===== src/rtl/sha256_pkg.sv =====
// Shared SHA-256 message-schedule types and constants.
package sha256_pkg;

    typedef logic [31:0] word_t;

    localparam int unsigned SHA256_ROUNDS = 64;
    localparam int unsigned SCHED_WINDOW  = 16;
    localparam int unsigned T_W           = $clog2(SHA256_ROUNDS);
    localparam logic [T_W-1:0] LAST_T     = T_W'(SHA256_ROUNDS - 1);

    // Small-sigma rotation and shift amounts
    localparam int unsigned S0_R1 = 7;
    localparam int unsigned S0_R2 = 18;
    localparam int unsigned S0_SH = 3;
    localparam int unsigned S1_R1 = 17;
    localparam int unsigned S1_R2 = 19;
    localparam int unsigned S1_SH = 10;

    typedef enum logic [0:0] {
        StIdle,
        StRun
    } sched_state_e;

endpackage


===== src/rtl/sha256_small_sigma.sv =====
// SHA-256 small sigma: rotr(R1) ^ rotr(R2) ^ shr(SH). Purely combinational.
module sha256_small_sigma
    import sha256_pkg::*;
#(
    parameter int unsigned R1 = 7,
    parameter int unsigned R2 = 18,
    parameter int unsigned SH = 3
) (
    input  logic [31:0] i_x,
    output logic [31:0] o_y
);

    word_t w_rot1;
    word_t w_rot2;
    word_t w_shr;

    // Fixed rotations and shift are just wiring
    always_comb begin
        w_rot1 = (i_x >> R1) | (i_x << (32 - R1));
        w_rot2 = (i_x >> R2) | (i_x << (32 - R2));
        w_shr  = i_x >> SH;
        o_y    = w_rot1 ^ w_rot2 ^ w_shr;
    end

endmodule


===== src/rtl/sha256_msg_schedule.sv =====
// SHA-256 message-schedule expander: takes one 512-bit block and streams W[0..63].
// Optional feature: define SCHED_IDX_OUT_EN to expose the word index on o_w_idx.
module sha256_msg_schedule
    import sha256_pkg::*;
(
    input  logic         i_clk,
    input  logic         i_rst_n,
    input  logic         i_blk_valid,
    output logic         o_blk_ready,
    input  logic [511:0] i_blk_data,
    output logic         o_w_valid,
    input  logic         i_w_ready,
    output logic [31:0]  o_w_data,
    output logic         o_w_last
`ifdef SCHED_IDX_OUT_EN
    ,
    output logic [5:0]   o_w_idx
`endif
);

    sched_state_e   r_state;
    sched_state_e   w_state_next;
    word_t          r_window [SCHED_WINDOW];
    logic [T_W-1:0] r_t;

    word_t w_sigma0;
    word_t w_sigma1;
    word_t w_new_word;
    logic  w_blk_accept;
    logic  w_w_xfer;

    sha256_small_sigma #(
        .R1 (S0_R1),
        .R2 (S0_R2),
        .SH (S0_SH)
    ) u_sigma0 (
        .i_x (r_window[1]),
        .o_y (w_sigma0)
    );

    sha256_small_sigma #(
        .R1 (S1_R1),
        .R2 (S1_R2),
        .SH (S1_SH)
    ) u_sigma1 (
        .i_x (r_window[14]),
        .o_y (w_sigma1)
    );

    // Handshakes, outputs and next-state decode; outputs depend on state/registers only
    always_comb begin
        w_state_next = r_state;
        o_blk_ready  = (r_state == StIdle);
        o_w_valid    = (r_state == StRun);
        o_w_data     = r_window[0];
        o_w_last     = (r_state == StRun) && (r_t == LAST_T);
        w_blk_accept = i_blk_valid && o_blk_ready;
        w_w_xfer     = o_w_valid && i_w_ready;
        // Single-cycle expansion: sigma1(W[t+14]) + W[t+9] + sigma0(W[t+1]) + W[t]
        w_new_word   = w_sigma1 + r_window[9] + w_sigma0 + r_window[0];
        unique case (r_state)
            StIdle: if (w_blk_accept) w_state_next = StRun;
            StRun:  if (w_w_xfer && (r_t == LAST_T)) w_state_next = StIdle;
            default: w_state_next = StIdle;
        endcase
    end

    // FSM state register
    always_ff @(posedge i_clk or negedge i_rst_n) begin
        if (!i_rst_n) begin
            r_state <= StIdle;
        end else begin
            r_state <= w_state_next;
        end
    end

    // Window shift register: load on accept, shift in the new word on each transfer
    always_ff @(posedge i_clk or negedge i_rst_n) begin
        if (!i_rst_n) begin
            for (int k = 0; k < SCHED_WINDOW; k++) begin
                r_window[k] <= '0;
            end
        end else if (w_blk_accept) begin
            for (int k = 0; k < SCHED_WINDOW; k++) begin
                r_window[k] <= i_blk_data[511 - 32*k -: 32];
            end
        end else if (w_w_xfer) begin
            for (int k = 0; k < SCHED_WINDOW - 1; k++) begin
                r_window[k] <= r_window[k+1];
            end
            r_window[SCHED_WINDOW-1] <= w_new_word;
        end
    end

    // Word index counter; wraps to 0 after the last word, which is harmless
    always_ff @(posedge i_clk or negedge i_rst_n) begin
        if (!i_rst_n) begin
            r_t <= '0;
        end else if (w_blk_accept) begin
            r_t <= '0;
        end else if (w_w_xfer) begin
            r_t <= r_t + T_W'(1);
        end
    end

`ifdef SCHED_IDX_OUT_EN
    assign o_w_idx = r_t;
`endif

endmodule

===== config.mk =====
export PLATFORM = ihp-sg13g2
export DESIGN_NAME = sha256_msg_schedule
export DESIGN_NICKNAME = d
export VERILOG_FILES = /design/src/rtl/sha256_pkg.sv /design/src/rtl/sha256_small_sigma.sv /design/src/rtl/sha256_msg_schedule.sv
export SDC_FILE = /design/constraint.sdc
export NUM_CORES = 1
export LEC_CHECK = 0
export ABC_AREA = 1
export BUFFER_PORTS_ARGS = -buffer_cell sg13g2_buf_2
export CAP_MARGIN = 20
export CORE_MARGIN = 30
export CORE_UTILIZATION = 45
export CTS_BUF_LIST = sg13g2_buf_16
export CTS_CLUSTER_DIAMETER = 200
export DETAILED_ROUTE_END_ITERATION = 12
export GPL_ROUTABILITY_DRIVEN = 1
export PLACE_DENSITY = 0.65
export SYNTH_ARGS = -nofsm -noshare
export SYNTH_HDL_FRONTEND = slang
export SYNTH_HIERARCHICAL = 1
export SYNTH_SLANG_ARGS = --single-unit

===== constraint.sdc =====
create_clock -name i_clk -period 4.6 [get_ports i_clk]
set_input_delay 0.69 -clock i_clk [delete_from_list [all_inputs] [get_ports i_clk]]
set_output_delay 0.69 -clock i_clk [all_outputs]
set_load 0.005 [all_outputs]

==> results of run 1 <==
-- final cells by class --
type / instances / area (um2) / area share (%)
Sequential cell: 519 / 25400 / 40.0
Clock inverter: 1 / 5.44 / 0.00855
Timing Repair Buffer: 975 / 8090 / 12.7
Clock buffer: 97 / 4400 / 6.92
Inverter: 606 / 3400 / 5.34
Multi-Input combinational cell: 2396 / 22300 / 35.1
-- cell usage after synthesis --
library cell | number | area [um2]
o21ai_1 | 1514 | 13700
inv_1 | 585 | 3180
dfrbpq_1 | 519 | 25400
nand2_1 | 324 | 2350
buf_1 | 261 | 1890
xnor2_1 | 153 | 2220
nand3_1 | 87 | 789
a21oi_1 | 69 | 626
nor2_1 | 49 | 356
nand2_2 | 40 | 435
nor2b_1 | 39 | 354
a21o_1 | 33 | 419
nand2b_1 | 32 | 290
xor2_1 | 27 | 392
inv_4 | 17 | 185
buf_8 | 16 | 377
nand2b_2 | 8 | 116
nor3_1 | 7 | 63.5
inv_2 | 4 | 29.0
nor2_2 | 3 | 32.7
a21oi_2 | 2 | 29.0
and2_1 | 2 | 18.1
nor2b_2 | 2 | 25.4
or2_1 | 2 | 18.1
a221oi_1 | 1 | 14.5
a22oi_1 | 1 | 10.8
and3_1 | 1 | 12.7
buf_16 | 1 | 45.4
-- state kept, by name, summed over array words and instances, names as in the netlist --
register	flops
o_w_data	32
r_window	480
o_w_valid	1
r_t	6
-- kinds of logic after synthesis --
group                  after synthesis  share of synthesized area [%]
AO/OA/AOI/OAI                     1620                           27.8
XOR/XNOR                           180                           4.89
buffers and inverters              884                           10.7
flip-flops                         519                           47.6
AND/OR/NAND/NOR                    596                           9.10
-- how the worst max path moves through the flow --
stage | from | endpoint | depth (start not counted)
6_report | r_window[468] | r_window[31] | 41
2_1_floorplan | r_window[468] | r_window[31] | 42
3_5_place_dp | r_window[468] | r_window[31] | 41
4_1_cts | r_window[468] | r_window[31] | 41
5_1_grt | r_window[468] | r_window[31] | 41
3_3_place_gp | r_window[468] | r_window[31] | 41
-- worst register-to-register path: cells and delay by family, from the launching register on --
family,cells,stage delay (ps)
AO/OA/AOI/OAI,1,60
XOR/XNOR,4,550
flip-flops,1,300
AND/OR/NAND/NOR,36,2340
-- metal layers --
layer   vias up  global-route usage, %
Metal1    14500                      -
Metal2    13300                   28.8
Metal3      942                   21.4
Metal4       16                  0.122
Metal5        -                      0
-- metrics by stage --
stage               util [%]  hold WS (ps)
floorplan                  -           266
global placement        50.0           280
detailed placement      50.0           285
CTS                     53.7           293
global route            53.7           281
finish                  53.7           295
==> results.ini, run 1 <==
[critical_path]
startpoint_type = register
crit_buf_inv = 0
critical_path_class = reg -> reg
end_kind = register
critPathMaxStageDelay_ps = 300
regToRegSetupSlack_ps = 1190
reg2reg_depth = 41
crit_path_frequent_cell = nand2_2
critPathSlowestCell = dfrbpq_1
path_delay_family = simple AND/OR/NAND/NOR gates
r2r-start = r_window[468]
timing.rr.end = r_window[31]
required_ps = 4810
critPathMaxFanout = 8
arrival_ps = 3620

[placement]
io_buffer_count = 550
dp.cells = 4496
place_area_um2 = 59200
dp_slack_ps = 1290
gp_congestion = 0.601
dp_hpwl_mm = 138

[floorplan]
start_util_pct = 45.1
die_w_um = 405
dieArea_um2 = 164000
rows = 91
die_y_um = 405
n_tap_cell = 0
pin_count = 551
core-area_um2 = 118000

[clocking]
numCtsBuffers = 82
cts.sinks = 519
h-tree-depth = 4
tritoncts = built
cts_resized = 0
root_buffer = buf_16
cts_setup_buffers = 0
clock_latency_ps = 370
path_clk_slew_ps = 30
clock_path_buffers = 3
cts_hold_buf = 0

[finish]
area_growth_pct = 19.0
nets = 5096
final_common_cell = o21ai_1
final_cells = 4594
diodes = 0
final_area_um2 = 63600
fill_cells = 6879
final_cell_mix = o21ai_1, inv_1, buf_2
layout-drive-gt1-share_pct = 15.8

[route]
antenna_left = 0
routedWlPerCell_um = 35.4
maxUsedRoutingLayer = Metal5
drc_errors = 0
vias = 28700
routed_wl_mm = 163
viasPerCell = 6.26
metal2Wirelength_mm = 78.5
first_pass_iters = 5
drt_iter0_drc = 2180
wl_metal3_mm = 76.9
wl_metal4_mm = 7.06

[timing]
fmax_mhz = 294
period_needed_ps = 3410
setup_viol = 0
hold_viol = 0
worst_slack_ps = 1190
worst_pin_slew_ps = 359
maxSlewViolCount = 0
finalCritPeriodShare_pct = 74.1
slew_headroom_pct = 85.7
fin_setup_tns_ps = 0
rsz0062_at_grt = no
fin_skew_ps = 41.3
drv_fanout = 1

[synthesis]
synth.cell_area_um2 = 53500
ys.warnings.count = 5
seq_area_frac_synth_pct = 47.6
synth_cell_types = 28
synth_nets = 4315
avgSynthCellArea_um2 = 14.1
ys_ff_latch = 519
synth_cells = 3799

[grt]
grt_pass1_wl_mm = 225
antenna_found_initial = 0
grt_max_degree = 17
grt_pass1_vias = 28300
overflow = 0
grt_use_total_pct = 12.4

[hold_path]
whs_path_depth = 2
min_to = r_window[31]
hold_path_class = reg -> reg
hold_start = r_window[31]

[status]
violations = fanout limit
status = finished, violations left

[run]
maxCapViolations = 0

Power of run 1 is left out: the tool's default activity adds up to more than one toggle a clock period on the data nets, which glitch-free logic cannot reach.
==> run 2: changes to the inputs <==
--- a/config.mk
+++ b/config.mk
@@ -14,7 +14,7 @@
 export CTS_CLUSTER_DIAMETER = 200
 export DETAILED_ROUTE_END_ITERATION = 12
 export GPL_ROUTABILITY_DRIVEN = 1
-export PLACE_DENSITY = 0.65
+export PLACE_DENSITY = 0.68
 export SYNTH_ARGS = -nofsm -noshare
 export SYNTH_HDL_FRONTEND = slang
 export SYNTH_HIERARCHICAL = 1
==> constraint.sdc (replaced) <==
create_clock -name i_clk -period 3.1 [get_ports i_clk]
set_input_delay 0.465 -clock i_clk [delete_from_list [all_inputs] [get_ports i_clk]]
set_output_delay 0.465 -clock i_clk [all_outputs]
set_load 0.005 [all_outputs]
==> run 2 against run 1 <==
  * The run still ends with fanout limit unresolved
  * Die area unchanged
  * Via count increased by 1.0%
  * Global-route usage about the same
  * Count of clock-buffer cells in the layout unchanged
  * Routed wire length increased by 0.64%
  * Final cell count increased by 1.7%
  * Sequential share of layout area decreased by 0.45 points
  * Register-to-register slack got worse by 1100 ps
  * Highest routed layer unchanged
  * Worst hold slack got worse by 11 ps
  * Sequential cell count unchanged
==> results.ini, run 2 (synthesis results as in run 1) <==
[floorplan]
core-area_um2 = 118000  ; unchanged
pin_count = 551  ; unchanged
start_util_pct = 45.1  ; unchanged
die_y_um = 405  ; unchanged
rows = 91  ; unchanged
dieArea_um2 = 164000  ; unchanged
die_w_um = 405  ; unchanged
n_tap_cell = 0  ; unchanged

[timing]
setup_viol = 0  ; unchanged
fin_setup_tns_ps = 0  ; unchanged
rsz0062_at_grt = yes
fin_skew_ps = 13.8  ; -27.5 ps
drv_fanout = 1  ; unchanged
finalCritPeriodShare_pct = 98.4  ; +24 points
maxSlewViolCount = 0  ; unchanged
worst_pin_slew_ps = 472  ; +114 ps
period_needed_ps = 3050  ; -357 ps
slew_headroom_pct = 81.2  ; -4.5 points
hold_viol = 0  ; unchanged
worst_slack_ps = 50.5  ; -1140 ps
fmax_mhz = 328  ; +12%

[clocking]
tritoncts = built
root_buffer = buf_16
path_clk_slew_ps = 20  ; about the same
clock_latency_ps = 350  ; -20 ps
h-tree-depth = 4  ; unchanged
clock_path_buffers = 3  ; unchanged
cts.sinks = 519  ; unchanged
numCtsBuffers = 82  ; unchanged
cts_hold_buf = 0  ; unchanged

[critical_path]
crit_buf_inv = 13  ; +13
path_delay_family = simple AND/OR/NAND/NOR gates
arrival_ps = 3270  ; -350 ps
critPathMaxStageDelay_ps = 200  ; -100 ps
critPathMaxFanout = 5  ; -3
critPathSlowestCell = dfrbpq_2
cp_num_cells = 36  ; -12%
critical_path_class = reg -> reg
end_kind = register
required_ps = 3320  ; -1490 ps
reg2reg_depth = 36  ; -12%
regToRegSetupSlack_ps = 50  ; -1140 ps
startpoint_type = register

[route]
routedWlPerCell_um = 35.0  ; -1.1%
routed_wl_mm = 164  ; +0.64%
vias = 29000  ; +1.0%
viasPerCell = 6.21  ; -0.69%
wl_metal3_mm = 76.6  ; -0.35%
antenna_left = 0  ; unchanged
first_pass_iters = 5  ; unchanged
maxUsedRoutingLayer = Metal5
wl_metal4_mm = 8.60  ; +22%
metal2Wirelength_mm = 78.2  ; -0.43%
drc_errors = 0  ; unchanged
drt_iter0_drc = 2109  ; -3.3%

[grt]
antenna_found_initial = 0  ; unchanged
grt_max_degree = 17  ; unchanged
grt_pass1_vias = 28100  ; -0.74%
overflow = 0  ; unchanged
grt_pass1_wl_mm = 224  ; -0.38%
grt_use_total_pct = 12.4  ; +0.035 points

[finish]
utilization_pct = 54.4  ; +0.66 points
nets = 5175  ; +1.6%
final_cell_mix = o21ai_1, inv_1, buf_2
seqCellArea_um2 = 25400  ; about the same
area_growth_pct = 20.5
final_area_um2 = 64400  ; +1.2%
multi_input_area_um2 = 22400  ; +0.30%
largest-register = r_window
fill_cells = 6705  ; -2.5%
final_common_cell = o21ai_1
diodes = 0  ; unchanged
layout-drive-gt1-share_pct = 16.7  ; +0.82 points
largest_register_ffs = 480  ; unchanged

[hold_path]
whs_path_depth = 2  ; unchanged
hold_path_class = in -> reg

[status]
violations = fanout limit
status = finished, violations left

[placement]
dp_slack_ps = 25.8  ; -1260 ps
place_area_um2 = 59700  ; +0.81%
dp_hpwl_mm = 138  ; +0.32%
io_buffer_count = 550  ; unchanged
gp_congestion = 0.604  ; +0.38%

[run]
maxCapViolations = 0  ; unchanged

## run 2: metal layers
metal / up-vias / global-route usage (%)
Metal2: 13400 / 28.9
Metal4: 21 / 0.327
Metal3: 974 / 21.2
Metal5: - / 0
Metal1: 14600 / -
## run 2: worst register-to-register path, delay by kind of cell (launching register included)
kind	cells	stage delay, ps
buffers and inverters	13	920
and+or+nand+nor	17	1120
DFF	1	200
AOI/OAI and AO/OA	5	540
xor gates and xnor gates	1	160
## run 2: stage by stage
stage	instances	hold slack, ps
2_1_floorplan	3799	266
3_3_place_gp	4546	279
3_5_place_dp	4546	288
4_1_cts	4644	201
5_1_grt	4673	178
6_report	4673	283
## run 2: area by class of cell
type                    count  share of cell area (%)
clock inverters             1                 0.00845
clock buffers              97                    6.83
flip-flops and latches    519                    39.5
multi-input cells        2396                    34.7
inverters                 606                    5.28
repair buffers           1054                    13.6
## run 2: path summary, 6_finish.rpt
kind,from,end
min in group asynchronous,i_rst_n,r_window[335]
min,i_blk_valid,r_t[1]
max,r_window[453],r_window[12]
max reg2reg,r_window[453],r_window[12]
min reg2reg,r_window[0],r_window[0]
max in group asynchronous,i_rst_n,r_window[436]
## run 2: repair_timing
item,4_1_cts,5_1_grt
setup endpoints to repair,0,9
resized for setup,0,30
setup buffers,0,31
Power of run 2 is left out for the same reason.
==> run 3: changes to the inputs <==
--- a/config.mk
+++ b/config.mk
@@ -8,13 +8,16 @@
 export ABC_AREA = 1
 export BUFFER_PORTS_ARGS = -buffer_cell sg13g2_buf_2
 export CAP_MARGIN = 20
+export CELL_PAD_IN_SITES_DETAIL_PLACEMENT = 0
+export CELL_PAD_IN_SITES_GLOBAL_PLACEMENT = 1
+export CORE_ASPECT_RATIO = 1.25
 export CORE_MARGIN = 30
-export CORE_UTILIZATION = 45
+export CORE_UTILIZATION = 40
 export CTS_BUF_LIST = sg13g2_buf_16
 export CTS_CLUSTER_DIAMETER = 200
 export DETAILED_ROUTE_END_ITERATION = 12
 export GPL_ROUTABILITY_DRIVEN = 1
-export PLACE_DENSITY = 0.68
+export PLACE_DENSITY = 0.77
 export SYNTH_ARGS = -nofsm -noshare
 export SYNTH_HDL_FRONTEND = slang
 export SYNTH_HIERARCHICAL = 1
==> run 3 against run 2 <==
  * The flow still finishes with violations (fanout limit)
  * Cell area up 0.10%
  * Sequential cell count unchanged
  * Routed wire length up 3.3%
  * Via count up 0.55%
  * Non-clock buffer count unchanged
  * Utilization down 6.0 points
  * Critical path depth up 2
  * Sequential share of layout area about the same
  * Final cell count about the same
  * Count of clock-buffer cells in the layout unchanged
==> results.ini, run 3 (synthesis results as in run 1) <==
[status]
status = finished, violations left
violations = fanout limit

[timing]
worst_pin_slew_ps = 562  ; +89.8 ps
period_needed_ps = 3000  ; -45.3 ps
maxSlewViolCount = 0  ; unchanged
hold_viol = 0  ; unchanged
finalCritPeriodShare_pct = 96.9  ; -1.5 points
fmax_mhz = 333  ; +1.5%
drv_fanout = 1  ; unchanged
rsz0062_at_grt = yes
fin_setup_tns_ps = 0  ; unchanged
slew_headroom_pct = 77.6  ; -3.6 points
fin_skew_ps = 9.74  ; -4.04 ps
setup_viol = 0  ; unchanged

[finish]
nets = 5175  ; unchanged
area_growth_pct = 20.6
final_cell_mix = o21ai_1, inv_1, buf_2
largest-register = r_window
layout-drive-gt1-share_pct = 16.8  ; +0.17 points
final_cells = 4674  ; +0.021%
largest_register_ffs = 480  ; unchanged
final_common_cell = o21ai_1
final_area_um2 = 64500  ; +0.10%

[critical_path]
crit_path_frequent_cell = nand2_2
critPathMaxFanout = 5  ; unchanged
required_ps = 3320  ; about the same
critPathSlowestCell = dfrbpq_1
critPathMaxStageDelay_ps = 200  ; about the same
critical_path_class = reg -> reg
arrival_ps = 3230  ; -40 ps
startpoint_type = register
path_delay_family = simple AND/OR/NAND/NOR gates
crit_buf_inv = 2  ; -11
end_kind = register

[route]
first_pass_iters = 5  ; unchanged
drt_iter0_drc = 2026  ; -3.9%
wl_metal4_mm = 8.28  ; -3.6%
metal2Wirelength_mm = 88.0  ; +13%
wl_metal3_mm = 72.7  ; -5.2%
antenna_left = 0  ; unchanged
viasPerCell = 6.25  ; +0.53%
routedWlPerCell_um = 36.2  ; +3.3%
drc_errors = 0  ; unchanged
routed_wl_mm = 169  ; +3.3%
vias = 29200  ; +0.55%

[placement]
dp_hpwl_mm = 143  ; +3.7%
io_buffer_count = 550  ; unchanged
place_area_um2 = 59900  ; +0.31%
gp_congestion = 0.605  ; +0.25%
dp.cells = 4561  ; +0.33%

[clocking]
cts.sinks = 519  ; unchanged
root_buffer = buf_16
numCtsBuffers = 82  ; unchanged
clock_latency_ps = 340  ; about the same
clock_path_buffers = 3  ; unchanged
tritoncts = built
path_clk_slew_ps = 30  ; about the same
h-tree-depth = 4  ; unchanged

[floorplan]
die_w_um = 387  ; -4.4%
start_util_pct = 40.1  ; -5.0 points
rows = 108  ; +19%
pin_count = 551  ; unchanged
n_tap_cell = 0  ; unchanged
core-area_um2 = 133000  ; +13%
dieArea_um2 = 181000  ; +11%
die_y_um = 469  ; +16%

[grt]
grt_pass1_wl_mm = 232  ; +3.5%
gr-max-usage-layer = Metal2
use_metal3_pct = 18.1  ; -3.1 points
grt_util_metal4_pct = 0.408  ; +0.081 points
overflow = 0  ; unchanged
antenna_found_initial = 2  ; +2
grt_max_degree = 17  ; unchanged
use_metal2_pct = 29.4  ; +0.50 points
grt_use_total_pct = 11.7  ; -0.72 points
grt_pass1_vias = 28500  ; +1.4%

[run]
maxCapViolations = 0  ; unchanged

[hold_path]
hold_path_class = in -> reg

[run 3: changes by cell type in the layout (fill, tap and decap cells not counted), moves of 2 or more]
cell,delta
buf_8,+2
buf_4,+5
inv_2,+3
dfrbpq_1,+3
dfrbpq_2,-3
a21oi_1,+2
buf_2,+5
inv_1,-3
a21oi_2,-2
buf_1,-12
[run 3: final timing paths]
kind                               start             to  slack, ps  cells past startpoint
min in group asynchronous        i_rst_n  r_window[366]        460                      1
setup / recovery           r_window[456]   r_window[31]        100                     38
setup reg to reg           r_window[456]   r_window[31]        100                     38
hold / removal               i_blk_valid         r_t[1]        280                      2
hold reg to reg              r_window[0]    r_window[0]        290                      2
max in group asynchronous        i_rst_n  r_window[118]       1680                      5
[run 3: metrics by stage]
step / hold WS, ps / util, % / setup slack (ps)
final: 280 / 48.4 / 95.8
after detailed placement: 283 / 44.9 / -11.1
after global routing: 196 / 48.4 / -200
after global placement: 279 / 44.9 / 36.7
after floorplan: 266 / - / 248
after CTS: 198 / 48.3 / 5.73
[run 3: timing repair]
| action | 4_1_cts | 5_1_grt |
|---|---|---|
| setup buffers | 0 | 15 |
| hold buffers | 0 | 0 |
| hold endpoints to repair | 0 | 0 |
| pin swaps | 1 | 19 |
| endpoints found under the setup margin | 2 | 10 |
| resized for setup | 3 | 23 |
[run 3: layout make-up]
type | instances | area (um2)
clock buffers | 97 | 4400
clock inverters | 1 | 5.44
flip-flops and latches | 519 | 25400
fillers | 8164 | 68800
diodes | 1 | 5.44
inverters | 606 | 3410
repair buffers | 1054 | 8860
multi-input cells | 2396 | 22400
[run 3: routing by layer]
| layer | vias to the layer above | share of wire, % |
|---|---|---|
| Metal1 | 14600 | - |
| Metal2 | 13700 | 52 |
| Metal3 | 876 | 43 |
| Metal4 | 10 | 4.9 |
| Metal5 | - | 0.090 |
Power of run 3 is left out for the same reason.
